File: config.mk
export PLATFORM = ihp-sg13g2
export DESIGN_NAME = axi_lite_write_regs
export DESIGN_NICKNAME = d
export VERILOG_FILES = /design/src/rtl/axi_lite_pkg.sv /design/src/rtl/axi_lite_regfile.sv /design/src/rtl/axi_lite_write_regs.sv
export SDC_FILE = /design/constraint.sdc
export NUM_CORES = 1
export LEC_CHECK = 0
export ABC_AREA = 0
export BUFFER_PORTS_ARGS = -buffer_cell sg13g2_buf_2
export CAP_MARGIN = 15
export CORE_MARGIN = 20
export CORE_UTILIZATION = 40
export DETAILED_ROUTE_END_ITERATION = 8
export GPL_ROUTABILITY_DRIVEN = 0
export PLACE_DENSITY = 0.69
export SETUP_SLACK_MARGIN = 0.5
export SLEW_MARGIN = 20
export SYNTH_ARGS = -nofsm -noshare
export SYNTH_HDL_FRONTEND = slang
export SYNTH_SLANG_ARGS = --single-unit
export TNS_END_PERCENT = 5
File: constraint.sdc
create_clock -name ACLK -period 1.5 [get_ports ACLK]
set_input_delay 0.075 -clock ACLK [delete_from_list [all_inputs] [get_ports ACLK]]
set_output_delay 0.075 -clock ACLK [all_outputs]
set_load 0.02 [all_outputs]
File: src/rtl/axi_lite_pkg.sv
// Shared AXI-Lite definitions: response codes and address LSB helper.
// Used by the write-register block and its register file.
package axi_lite_pkg;

  localparam logic [1:0] RESP_OKAY   = 2'b00;
  localparam logic [1:0] RESP_SLVERR = 2'b10;

  // Number of byte-offset address bits for a bus of data_w bits.
  function automatic int lsb_w(input int data_w);
    return $clog2(data_w / 8);
  endfunction

endpackage

File: src/rtl/axi_lite_regfile.sv
// Register file with byte-strobe merged writes, synchronous active-low reset.
// Ports: ACLK, ARESETn, we, idx, data, strb in; flattened regs_out out.
module axi_lite_regfile
  import axi_lite_pkg::*;
#(
  parameter int DATA_W   = 32,
  parameter int NUM_REGS = 8,
  parameter int IDX_W    = 4
) (
  input  logic                       ACLK,
  input  logic                       ARESETn,
  input  logic                       we,
  input  logic [IDX_W-1:0]           idx,
  input  logic [DATA_W-1:0]          data,
  input  logic [DATA_W/8-1:0]        strb,
  output logic [NUM_REGS*DATA_W-1:0] regs_out
);

  localparam int STRB_W = DATA_W / 8;

  logic [NUM_REGS*DATA_W-1:0] regs_q;
  logic [NUM_REGS*DATA_W-1:0] regs_d;

  always_comb begin
    regs_d = regs_q;
    if (we) begin
      for (int i = 0; i < NUM_REGS; i++) begin
        if (idx == IDX_W'(i)) begin
          for (int b = 0; b < STRB_W; b++) begin
            if (strb[b]) begin
              regs_d[i*DATA_W + b*8 +: 8] = data[b*8 +: 8];
            end
          end
        end
      end
    end
  end

  always_ff @(posedge ACLK) begin
    if (!ARESETn) begin
      regs_q <= '0;
    end else begin
      regs_q <= regs_d;
    end
  end

  assign regs_out = regs_q;

endmodule

File: src/rtl/axi_lite_write_regs.sv
// AXI-Lite write-only slave: single AW and W slots, commit into a regfile.
// Ports: AXI AW/W/B channels, flattened regs_out, wr_pulse, wr_index.
module axi_lite_write_regs
  import axi_lite_pkg::*;
#(
  parameter int DATA_W   = 32,
  parameter int ADDR_W   = 6,
  parameter int NUM_REGS = 8
) (
  input  logic                                 ACLK,
  input  logic                                 ARESETn,
  input  logic [ADDR_W-1:0]                    AWADDR,
  input  logic                                 AWVALID,
  output logic                                 AWREADY,
  input  logic [DATA_W-1:0]                    WDATA,
  input  logic [DATA_W/8-1:0]                  WSTRB,
  input  logic                                 WVALID,
  output logic                                 WREADY,
  output logic [1:0]                           BRESP,
  output logic                                 BVALID,
  input  logic                                 BREADY,
  output logic [NUM_REGS*DATA_W-1:0]           regs_out,
  output logic                                 wr_pulse,
  output logic [ADDR_W-lsb_w(DATA_W)-1:0]      wr_index
);

  localparam int LSB    = lsb_w(DATA_W);
  localparam int IDX_W  = ADDR_W - LSB;
  localparam int STRB_W = DATA_W / 8;

  if (DATA_W != 32 && DATA_W != 64) begin : g_bad_dw
    $error("DATA_W must be 32 or 64");
  end
  if (NUM_REGS > (1 << IDX_W)) begin : g_bad_nr
    $error("NUM_REGS exceeds address space");
  end

  logic              aw_full_q, aw_full_d;
  logic [IDX_W-1:0]  aw_idx_q, aw_idx_d;
  logic              w_full_q, w_full_d;
  logic [DATA_W-1:0] w_data_q, w_data_d;
  logic [STRB_W-1:0] w_strb_q, w_strb_d;
  logic              awready_q, awready_d;
  logic              wready_q, wready_d;
  logic              bvalid_q, bvalid_d;
  logic [1:0]        bresp_q, bresp_d;
  logic              wr_pulse_q, wr_pulse_d;
  logic [IDX_W-1:0]  wr_index_q, wr_index_d;

  logic aw_hs, w_hs, commit, idx_ok;

  // Byte-offset bits are dropped: unaligned addresses act aligned.
  logic unused_lsb;
  assign unused_lsb = ^AWADDR[LSB-1:0];

  always_comb begin
    aw_hs  = AWVALID & awready_q;
    w_hs   = WVALID & wready_q;
    idx_ok = 32'(aw_idx_q) < NUM_REGS;
    // A pending response that is not being accepted blocks the commit.
    commit = aw_full_q & w_full_q & (~bvalid_q | BREADY);

    aw_full_d  = aw_full_q;
    aw_idx_d   = aw_idx_q;
    w_full_d   = w_full_q;
    w_data_d   = w_data_q;
    w_strb_d   = w_strb_q;
    bvalid_d   = bvalid_q;
    bresp_d    = bresp_q;
    wr_index_d = wr_index_q;

    if (aw_hs) begin
      aw_full_d = 1'b1;
      aw_idx_d  = AWADDR[ADDR_W-1:LSB];
    end
    if (w_hs) begin
      w_full_d = 1'b1;
      w_data_d = WDATA;
      w_strb_d = WSTRB;
    end

    if (commit) begin
      aw_full_d  = 1'b0;
      w_full_d   = 1'b0;
      bvalid_d   = 1'b1;
      bresp_d    = idx_ok ? RESP_OKAY : RESP_SLVERR;
      wr_index_d = aw_idx_q;
    end else if (bvalid_q & BREADY) begin
      bvalid_d = 1'b0;
    end

    wr_pulse_d = commit & idx_ok;
    awready_d  = ~aw_full_d;
    wready_d   = ~w_full_d;
  end

  always_ff @(posedge ACLK) begin
    if (!ARESETn) begin
      aw_full_q  <= 1'b0;
      aw_idx_q   <= '0;
      w_full_q   <= 1'b0;
      w_data_q   <= '0;
      w_strb_q   <= '0;
      awready_q  <= 1'b0;
      wready_q   <= 1'b0;
      bvalid_q   <= 1'b0;
      bresp_q    <= RESP_OKAY;
      wr_pulse_q <= 1'b0;
      wr_index_q <= '0;
    end else begin
      aw_full_q  <= aw_full_d;
      aw_idx_q   <= aw_idx_d;
      w_full_q   <= w_full_d;
      w_data_q   <= w_data_d;
      w_strb_q   <= w_strb_d;
      awready_q  <= awready_d;
      wready_q   <= wready_d;
      bvalid_q   <= bvalid_d;
      bresp_q    <= bresp_d;
      wr_pulse_q <= wr_pulse_d;
      wr_index_q <= wr_index_d;
    end
  end

  axi_lite_regfile #(
    .DATA_W  (DATA_W),
    .NUM_REGS(NUM_REGS),
    .IDX_W   (IDX_W)
  ) u_regfile (
    .ACLK    (ACLK),
    .ARESETn (ARESETn),
    .we      (commit & idx_ok),
    .idx     (aw_idx_q),
    .data    (w_data_q),
    .strb    (w_strb_q),
    .regs_out(regs_out)
  );

  assign AWREADY  = awready_q;
  assign WREADY   = wready_q;
  assign BVALID   = bvalid_q;
  assign BRESP    = bresp_q;
  assign wr_pulse = wr_pulse_q;
  assign wr_index = wr_index_q;

endmodule
==> metrics.txt, run 1 <==
outcome=finished, final reports clean; ANT nets after route=0; Post-layout nets=between 2000 and 2500; maximum number of pins on one net before global-route repair=9; register bit total from synthesis=roughly 310; vias in the first global route=11100; fraction of the yosys area taken by sequential cells=0.596; HPWL after DPL=around 45 mm; series of cell instances along the critical path=or4_1 -> buf_8 -> nor4_2 -> buf_8 -> buf_2 -> nand2_1 -> o21ai_1; Post-Route Utilization=0.546; gate count after technology mapping=1242; TAP cells=0; power density over cell area=about 550 mW/mm²; average cell area after synthesis=a little over 20 µm²; setup repair after global routing missed its margin=true; final critical-path share of the clock period=0.815; fin crit period=between 1 and 1.5 ns; CP dominant cell by count=sg13g2_buf_8; DIE AREA=0.0846 mm²; count of endpoints failing setup in the final report=0; most frequent standard cell in the layout excluding fill and tap cells=sg13g2_buf_2; Placeable Area=0.0616 mm²; worst reg2reg startpoint=aw_idx_q[3]; starting density of the core=0.409; destination of the worst register-to-register timing path=u_regfile.regs_out[28]; worst path required time=1.68 ns; CP Launch Type=flip-flop; Yosys warnings=1; Remaining Overflow, GRT=0; Slew HR=0.879; Worst IR Drop VDD=21200 µV; worst-margin pin slew=just over 0.3 ns; height of the chip=between 200 and 300 µm; FF-to-FF path depth=7; Slew Viols, Final=0; synthesized cell area=~0.025 mm²; wire per inst=between 20 and 30 µm; All-Layer GR Usage=0.0882; number of vias per cell=5.12; area added between synthesis and finish=33.5%; dominant register cell in the synthesized netlist=sg13g2_dfrbpq_1; crit-path max cell delay=0.27 ns; TritonCTS clock tree=done; Sum Neg Setup Slack=0 ns; leakage power of the design=just under 2000 nW; antenna violations before repair=0; flop-to-flop setup slack=between 0.2 and 0.3 ns; number of vias after detailed routing=approximately 10000; Clk pin slew, worst setup/hold paths=roughly 0.030 ns; Starting DRT DRC Count=around 360; fraction of layout instances using a drive strength above 1=0.237; number of buffers created by CTS=48; commonest cells after routing, fill and taps aside=345 x sg13g2_buf_2, 306 x sg13g2_tiehi, 302 x sg13g2_dfrbpq_1, 233 x sg13g2_and2_1, 200 x sg13g2_mux2_1; Site Rows=65; Antenna Diode Count=0; count of distinct cell types in the synthesized netlist=24; kind of end point of the critical path=flip-flop; critical path peak fanout=8; Worst Hold Path EP=w_strb_q[1]; CTS root buffer=sg13g2_buf_8; deepest level of the CTS H-tree=3; global-route wire length before repair=85.3 mm; maximum buffer depth of the clock tree=3; post-detailed-route DRC marker count=0; number of I/O pins=~310; width of the chip=just under 300 µm; number of violations of the max-capacitance limit=0; Peak Freq=a little over 0.8 GHz; final wirelength=58.3 mm; source-to-sink clock delay at the later pin of the worst-skew pair=between 0.3 and 0.4 ns; WHS Path Cells=3; max-fanout violation count=0; drt pass-1 iters=4; total chip power=18.5 mW; number of buffers added on ports=309; type of the setup path with the least slack=reg2reg; path class of the lowest-slack min-delay path=in2reg; CTS sink cnt=just over 300; final-report hold violation count=0; Arr. time, crit path=1.40 ns; worst setup skew after layout=approximately 0.012 ns; worst hold path startpoint=WVALID; Worst path slowest cell=sg13g2_or4_1
-- logic make-up after synthesis --
family,Yosys count,synth area share
AO/OA/AOI/OAI,109,0.0393
buffers and inverters,135,0.0517
flip-flops,306,0.596
multiplexers,200,0.144
other,2,0.000577
AND/OR/NAND/NOR,490,0.169
-- worst max-delay path: cells and delay by family (launching register included) --
| family | cells | cell delay, ns |
|---|---|---|
| DFF | 1 | 0.21 |
| buffers and inverters | 3 | 0.33 |
| AOI/OAI and AO/OA | 1 | 0.06 |
| and+or+nand+nor | 3 | 0.49 |
-- state kept, by name, indices dropped and copies added, names as in the netlist, 3 cells and up --
register	count
u_regfile.regs_out	256
aw_idx_q	4
w_strb_q	4
w_data_q	32
wr_index	3
-- where the power goes --
part | internal, mW | switching, mW
Sequential | 11.1 | 0.0269
Clock | 4.40 | 2.38
Combinational | 0.194 | 0.350
-- timing repair --
action                                  in CTS  in global routing
resized for setup                           62                 20
hold buffers                                44                  0
endpoints found under the hold margin       40                  0
pin swaps                                   15                  9
setup buffers                               28                  6
endpoints found under the setup margin     286                298
-- layer usage --
layer | GRT usage | vias to the layer above | routed length [µm]
Metal3 | 0.150 | 117 | 27400
Metal4 | 0.00162 | 2 | 1050
Metal2 | 0.207 | 4544 | 29800
Metal1 | - | 5527 | -
Metal5 | 0 | - | 0
-- through the flow --
| stage | area, µm² | hold slack, ns | cells | setup WS, ns |
|---|---|---|---|---|
| 6_report | 33600 | 0.0298 | 1991 | 0.278 |
| 5_1_grt | 33600 | 0.0156 | 1991 | 0.225 |
| 4_1_cts | 33500 | 0.000134 | 1985 | 0.327 |
| 3_5_place_dp | 30000 | 0.258 | 1863 | 0.0586 |
| 3_3_place_gp | 30000 | 0.254 | 1863 | 0.0747 |
| 2_1_floorplan | 27400 | 0.184 | 1547 | 0.374 |
-- worst max path at each step --
stage	start	slack, ns	to	cells past startpoint
floorplan	aw_idx_q[1]	0.37	u_regfile.regs_out[14]	7
global placement	aw_idx_q[3]	0.07	u_regfile.regs_out[115]	5
detailed placement	aw_idx_q[3]	0.06	u_regfile.regs_out[112]	5
CTS	aw_idx_q[3]	0.33	u_regfile.regs_out[6]	7
global route	aw_idx_q[3]	0.22	u_regfile.regs_out[28]	7
finish	aw_idx_q[3]	0.28	u_regfile.regs_out[28]	7
-- cells in the mapped netlist, drive strengths merged, types with 2 or more instances --
cell type | instances | area, µm²
a21oi | 46 | 417
nor3 | 8 | 102
dfrbpq | 306 | 15000
buf | 132 | 1280
nor2 | 7 | 50.8
nor2b | 2 | 18.1
inv | 3 | 16.3
o21ai | 63 | 572
nor4 | 5 | 98.0
and2 | 235 | 2130
nand2 | 161 | 1190
nand2b | 7 | 63.5
mux2 | 200 | 3630
nand3 | 64 | 581
-- layout make-up --
class / count / area, µm²
Inverter: 3 / 16.3
Timing Repair Buffer: 526 / 5330
Multi-Input combinational cell: 799 / 8960
Sequential cell: 306 / 15000
Fill cell: 3312 / 28000
Tie cell: 307 / 2230
Clock buffer: 50 / 2070
(Power assumes the default switching activity.)
==> run 2, diff against run 1 <==
PLACE_DENSITY = 0.72   (was 0.69)
clock period = 1 ns   (was 1.5 ns; I/O delays follow)
==> run 2 against run 1 <==
The flow now finishes with violations (negative setup slack); hold slack lost 0.020 ns; sequential share of layout area shrank 5.9 points; die area is the same; final cell count grew 3.1%; routed wire length grew 13%.
==> metrics.txt, run 2 (synthesized netlist as in run 1, its figures left out) <==
number of vias after detailed routing=about 11000; outcome=finished with violations; final-report hold violation count=0; TAP cells=0; worst hold path startpoint=AWVALID; All-Layer GR Usage=0.0905; Site Rows=65; Layout Cell Area excl Fill=around 0.04 mm²; deepest level of the CTS H-tree=3; Hold WS=around 0.01 ns; failing checks=negative setup slack; CP dominant cell by count=sg13g2_buf_8; crit-path max cell delay=0.23 ns; number of buffers added on ports=~300; Clk pin slew, worst setup/hold paths=around 0.030 ns; area added between synthesis and finish=57.0%; setup repair after global routing missed its margin=true; ANT nets after route=0; leakage power of the design=1850 nW; max-fanout violation count=0; worst path required time=1.16 ns; width of the chip=between 200 and 300 µm; WHS Path Cells=3; final wirelength=~66 mm; worst-margin pin slew=between 0.15 and 0.2 ns; path class of the lowest-slack min-delay path=in2reg; wire per inst=roughly 32 µm; commonest cells after routing, fill and taps aside=333 x sg13g2_buf_8, 306 x sg13g2_tiehi, 232 x sg13g2_and2_1, 200 x sg13g2_mux2_1, 178 x sg13g2_dfrbpq_2; post-detailed-route DRC marker count=0; flop-to-flop setup slack=-0.20 ns; FF-to-FF path depth=7; TritonCTS clock tree=done; Placeable Area=0.0616 mm²; kind of end point of the critical path=flip-flop; Post-layout nets=2099; number of violations of the max-capacitance limit=0; final critical-path share of the clock period=1.20; max reg flops=roughly 260; critical path peak fanout=7; Slew Viols, Final=0; Antenna Diode Count=0; Peak Freq=between 0.8 and 0.9 GHz; number of vias per cell=5.29; placement-stage worst setup slack=-0.186 ns; type of the setup path with the least slack=reg2reg; instance area at placement=between 0.03 and 0.04 mm²; worst reg2reg startpoint=aw_idx_q[1]; power density over cell area=a little over 700 mW/mm²; Worst Hold Path EP=aw_idx_q[1]; Layout fillers=2752; Worst path slowest cell=sg13g2_or4_1; height of the chip=roughly 290 µm; number of buffers created by CTS=48; Metal3 wire len=27.9 mm; routed length on Metal2=roughly 36 mm; CTS sink cnt=306; drt pass-1 iters=4; count of endpoints failing setup in the final report=between 200 and 300; count of hold buffers inserted by post-cts repair=40; final worst slack=-0.203 ns; CP Launch Type=flip-flop; maximum buffer depth of the clock tree=3; Slew HR=0.926; amount of wire on Metal4 after detailed routing=1.28 mm; fin crit period=1.20 ns; series of cell instances along the critical path=or4_1 -> buf_2 -> nor4_2 -> buf_8 -> buf_8 -> nand2_1 -> o21ai_1; CTS root buffer=sg13g2_buf_8; Starting DRT DRC Count=roughly 550; Worst IR Drop VDD=~14000 µV; maximum number of pins on one net before global-route repair=9; source-to-sink clock delay at the later pin of the worst-skew pair=0.30 ns; vias in the first global route=about 11000; number of I/O pins=313; DIE AREA=roughly 0.085 mm²; global-route wire length before repair=a little under 90 mm; antenna violations before repair=0; fraction of layout instances using a drive strength above 1=0.383; most frequent standard cell in the layout excluding fill and tap cells=sg13g2_buf_8; worst setup skew after layout=around 0.0069 ns; HPWL after DPL=around 46 mm; starting density of the core=0.409; Remaining Overflow, GRT=0; Arr. time, crit path=approximately 1.4 ns; destination of the worst register-to-register timing path=u_regfile.regs_out[21]
-- run 2: metal layers --
metal	global-route usage	vias to the layer above	part of all wire
Metal3	0.150	153	0.43
Metal4	0	4	0.019
Metal5	0	-	0.00023
Metal1	-	5643	-
Metal2	0.219	5057	0.55
-- run 2: through the flow --
step / utilization / instances / TNS, ns / power, mW
3_5_place_dp: 0.517 / 1944 / -32.75 / 17.7
5_1_grt: 0.642 / 2052 / -29.66 / 28.7
2_1_floorplan: - / 1547 / -9.43 / 17.3
6_report: 0.642 / 2052 / -15.30 / 28.2
4_1_cts: 0.579 / 2045 / -14.72 / 28.1
3_3_place_gp: 0.517 / 1943 / -27.77 / 17.6
-- run 2: worst max-delay path, delay by kind of cell (launching register included) --
family | cells | cell delay, ns
flip-flops | 1 | 0.20
buffers and inverters | 3 | 0.32
AND/OR/NAND/NOR | 3 | 0.46
AO/OA/AOI/OAI | 1 | 0.08
-- run 2: area by class of cell --
type | instances | area (µm²) | share of cell area
repair buffers | 587 | 10700 | 0.270
inverters | 3 | 16.3 | 0.000413
multi-input cells | 799 | 9200 | 0.233
flip-flops and latches | 306 | 15300 | 0.388
tie cells | 307 | 2230 | 0.0564
clock buffers | 50 | 2070 | 0.0524
-- run 2: how the worst max path moves through the flow --
stage / from / to / slack, ns / depth (start not counted)
3_3_place_gp: aw_idx_q[3] / u_regfile.regs_out[127] / -0.18 / 6
3_5_place_dp: aw_idx_q[3] / u_regfile.regs_out[116] / -0.19 / 6
2_1_floorplan: aw_idx_q[1] / u_regfile.regs_out[14] / -0.13 / 7
4_1_cts: aw_idx_q[0] / u_regfile.regs_out[25] / -0.12 / 7
5_1_grt: aw_idx_q[1] / u_regfile.regs_out[28] / -0.25 / 7
6_report: aw_idx_q[1] / u_regfile.regs_out[21] / -0.20 / 7
-- run 2: timing repair --
item                                    4_1_cts  5_1_grt
setup buffers                                11        7
hold endpoints to repair                     40        4
resized for setup                           142      442
pin swaps                                    96       62
endpoints found under the setup margin      571      571
-- run 2: power by group --
part / switching, mW / internal [mW] / total, mW
clock: 3.65 / 6.60 / 10.3
sequential: 0.0418 / 16.7 / 16.8
combinational: 0.622 / 0.526 / 1.15
total: 4.32 / 23.9 / 28.2
==> run 3, diff against run 2 <==
CORE_UTILIZATION = 45   (was 40)
PLACE_DENSITY = 0.79   (was 0.72)
==> run 3 against run 2 <==
The run ends with negative hold slack, negative setup slack unresolved; first-iteration DRC count grew 2.7%; sequential share of layout area increased by 0.83 points; setup slack improved by 0.043 ns; clock skew hardly changed; sequential cell count unchanged; largest power group unchanged.
==> metrics.txt, run 3 (synthesized netlist as in run 1, its figures left out) <==
outcome=finished with violations; failing checks=negative hold slack, negative setup slack; most frequent standard cell in the layout excluding fill and tap cells=sg13g2_buf_8; power density over cell area=~720 mW/mm²; HPWL after DPL=~47 mm; TritonCTS clock tree=done; deepest level of the CTS H-tree=3; post-detailed-route DRC marker count=0; critical path peak fanout=8; Peak Freq=roughly 0.86 GHz; final wirelength=68.5 mm; Site Rows=61; number of vias after detailed routing=11300; source-to-sink clock delay at the later pin of the worst-skew pair=roughly 0.30 ns; number of buffers added on ports=between 300 and 400; Slew HR=0.885; CTS root buffer=sg13g2_buf_8; TAP cells=0; commonest cells after routing, fill and taps aside=309 x sg13g2_buf_8, 306 x sg13g2_tiehi, 232 x sg13g2_and2_1, 200 x sg13g2_mux2_1, 193 x sg13g2_dfrbpq_2; Worst IR Drop VDD=14400 µV; number of I/O pins=around 310; max-fanout violation count=0; Layout Cell Area excl Fill=0.0388 mm²; Arr. time, crit path=1.34 ns; worst setup skew after layout=just over 0.007 ns; Post-layout nets=between 2000 and 2500; Slew Viols, Final=0; count of hold buffers inserted by post-cts repair=40; fin crit period=~1.2 ns; starting density of the core=0.462; maximum number of pins on one net before global-route repair=9; global-route wire length before repair=just under 100 mm; instance area at placement=0.0317 mm²; path class of the lowest-slack min-delay path=in2reg; placement-stage worst setup slack=-0.254 ns; leakage power of the design=around 1500 nW; type of the setup path with the least slack=reg2reg; maximum buffer depth of the clock tree=3; Cell Count, Final, Fillers Out=between 2000 and 2500; height of the chip=277 µm; number of vias per cell=between 5 and 6; DIE AREA=0.0765 mm²; kind of end point of the critical path=flip-flop; Post-Route Utilization=0.712; width of the chip=approximately 280 µm; final critical-path share of the clock period=1.16; antenna violations before repair=0; worst-margin pin slew=between 0.2 and 0.3 ns; number of violations of the max-capacitance limit=0; total chip power=28.0 mW; Antenna Diode Count=0; area added between synthesis and finish=53.9%; final worst slack=-0.160 ns; All-Layer GR Usage=0.113; Placed Cells=1946; Remaining Overflow, GRT=0; ANT nets after route=0; setup repair after global routing missed its margin=true; CTS sink cnt=around 310; Placeable Area=roughly 0.054 mm²; Sum Neg Setup Slack=-23.67 ns; wire per inst=33.4 µm; Clk pin slew, worst setup/hold paths=about 0.03 ns; vias in the first global route=~12000; number of buffers created by CTS=48; Starting DRT DRC Count=564; Hold WS=-0.00678 ns; drt pass-1 iters=4; count of endpoints failing setup in the final report=between 200 and 300; final-report hold violation count=4; max reg flops=approximately 260; CP Launch Type=flip-flop; worst path required time=about 1.2 ns; fraction of layout instances using a drive strength above 1=0.368
-- run 3: cell count changes in the layout (fill, tap and decap cells not counted), sizes merged --
| cell | previous run | this run |
|---|---|---|
| buf | 597 | 595 |
-- run 3: layout make-up --
type / instances / area, µm²
Sequential cell: 306 / 15300
Clock buffer: 50 / 2070
Timing Repair Buffer: 585 / 10100
Tie cell: 307 / 2230
Fill cell: 2130 / 15700
Multi-Input combinational cell: 799 / 9040
Inverter: 3 / 16.3
-- run 3: final timing paths --
| check | slack [ns] | end | cells after the start | startpoint |
|---|---|---|---|---|
| worst max-delay path | -0.16 | u_regfile.regs_out[152] | 6 | aw_idx_q[3] |
| worst min-delay path | -0.007 | aw_idx_q[1] | 3 | AWVALID |
| worst max register to register | -0.16 | u_regfile.regs_out[152] | 6 | aw_idx_q[3] |
| worst min register to register | 0.29 | u_regfile.regs_out[5] | 2 | u_regfile.regs_out[5] |
-- run 3: repair_timing --
item / 4_1_cts / 5_1_grt
pin swaps: 14 / 24
gates resized for setup: 480 / 45
setup endpoints to repair: 571 / 571
gates cloned: 0 / 0
endpoints found under the hold margin: 40 / 4
setup buffers: 4 / 10
-- run 3: per-layer routing --
metal   wire length [µm]  track usage
Metal2             38200        0.296
Metal3             28200        0.166
Metal4              2070      0.00342
Metal5                10            0
-- run 3: report_power, final --
group	switching, mW	internal, mW
combinational	0.604	0.409
sequential	0.0431	16.7
clock	3.64	6.60
total	4.29	23.7
-- run 3: worst max-delay path: stages (launching register included) --
cell,delay [ns]
sg13g2_dfrbpq_2,0.20
sg13g2_nand2b_2,0.13
sg13g2_nor3_2,0.21
sg13g2_buf_2,0.17
sg13g2_nand2_1,0.08
sg13g2_buf_8,0.11
sg13g2_mux2_1,0.14
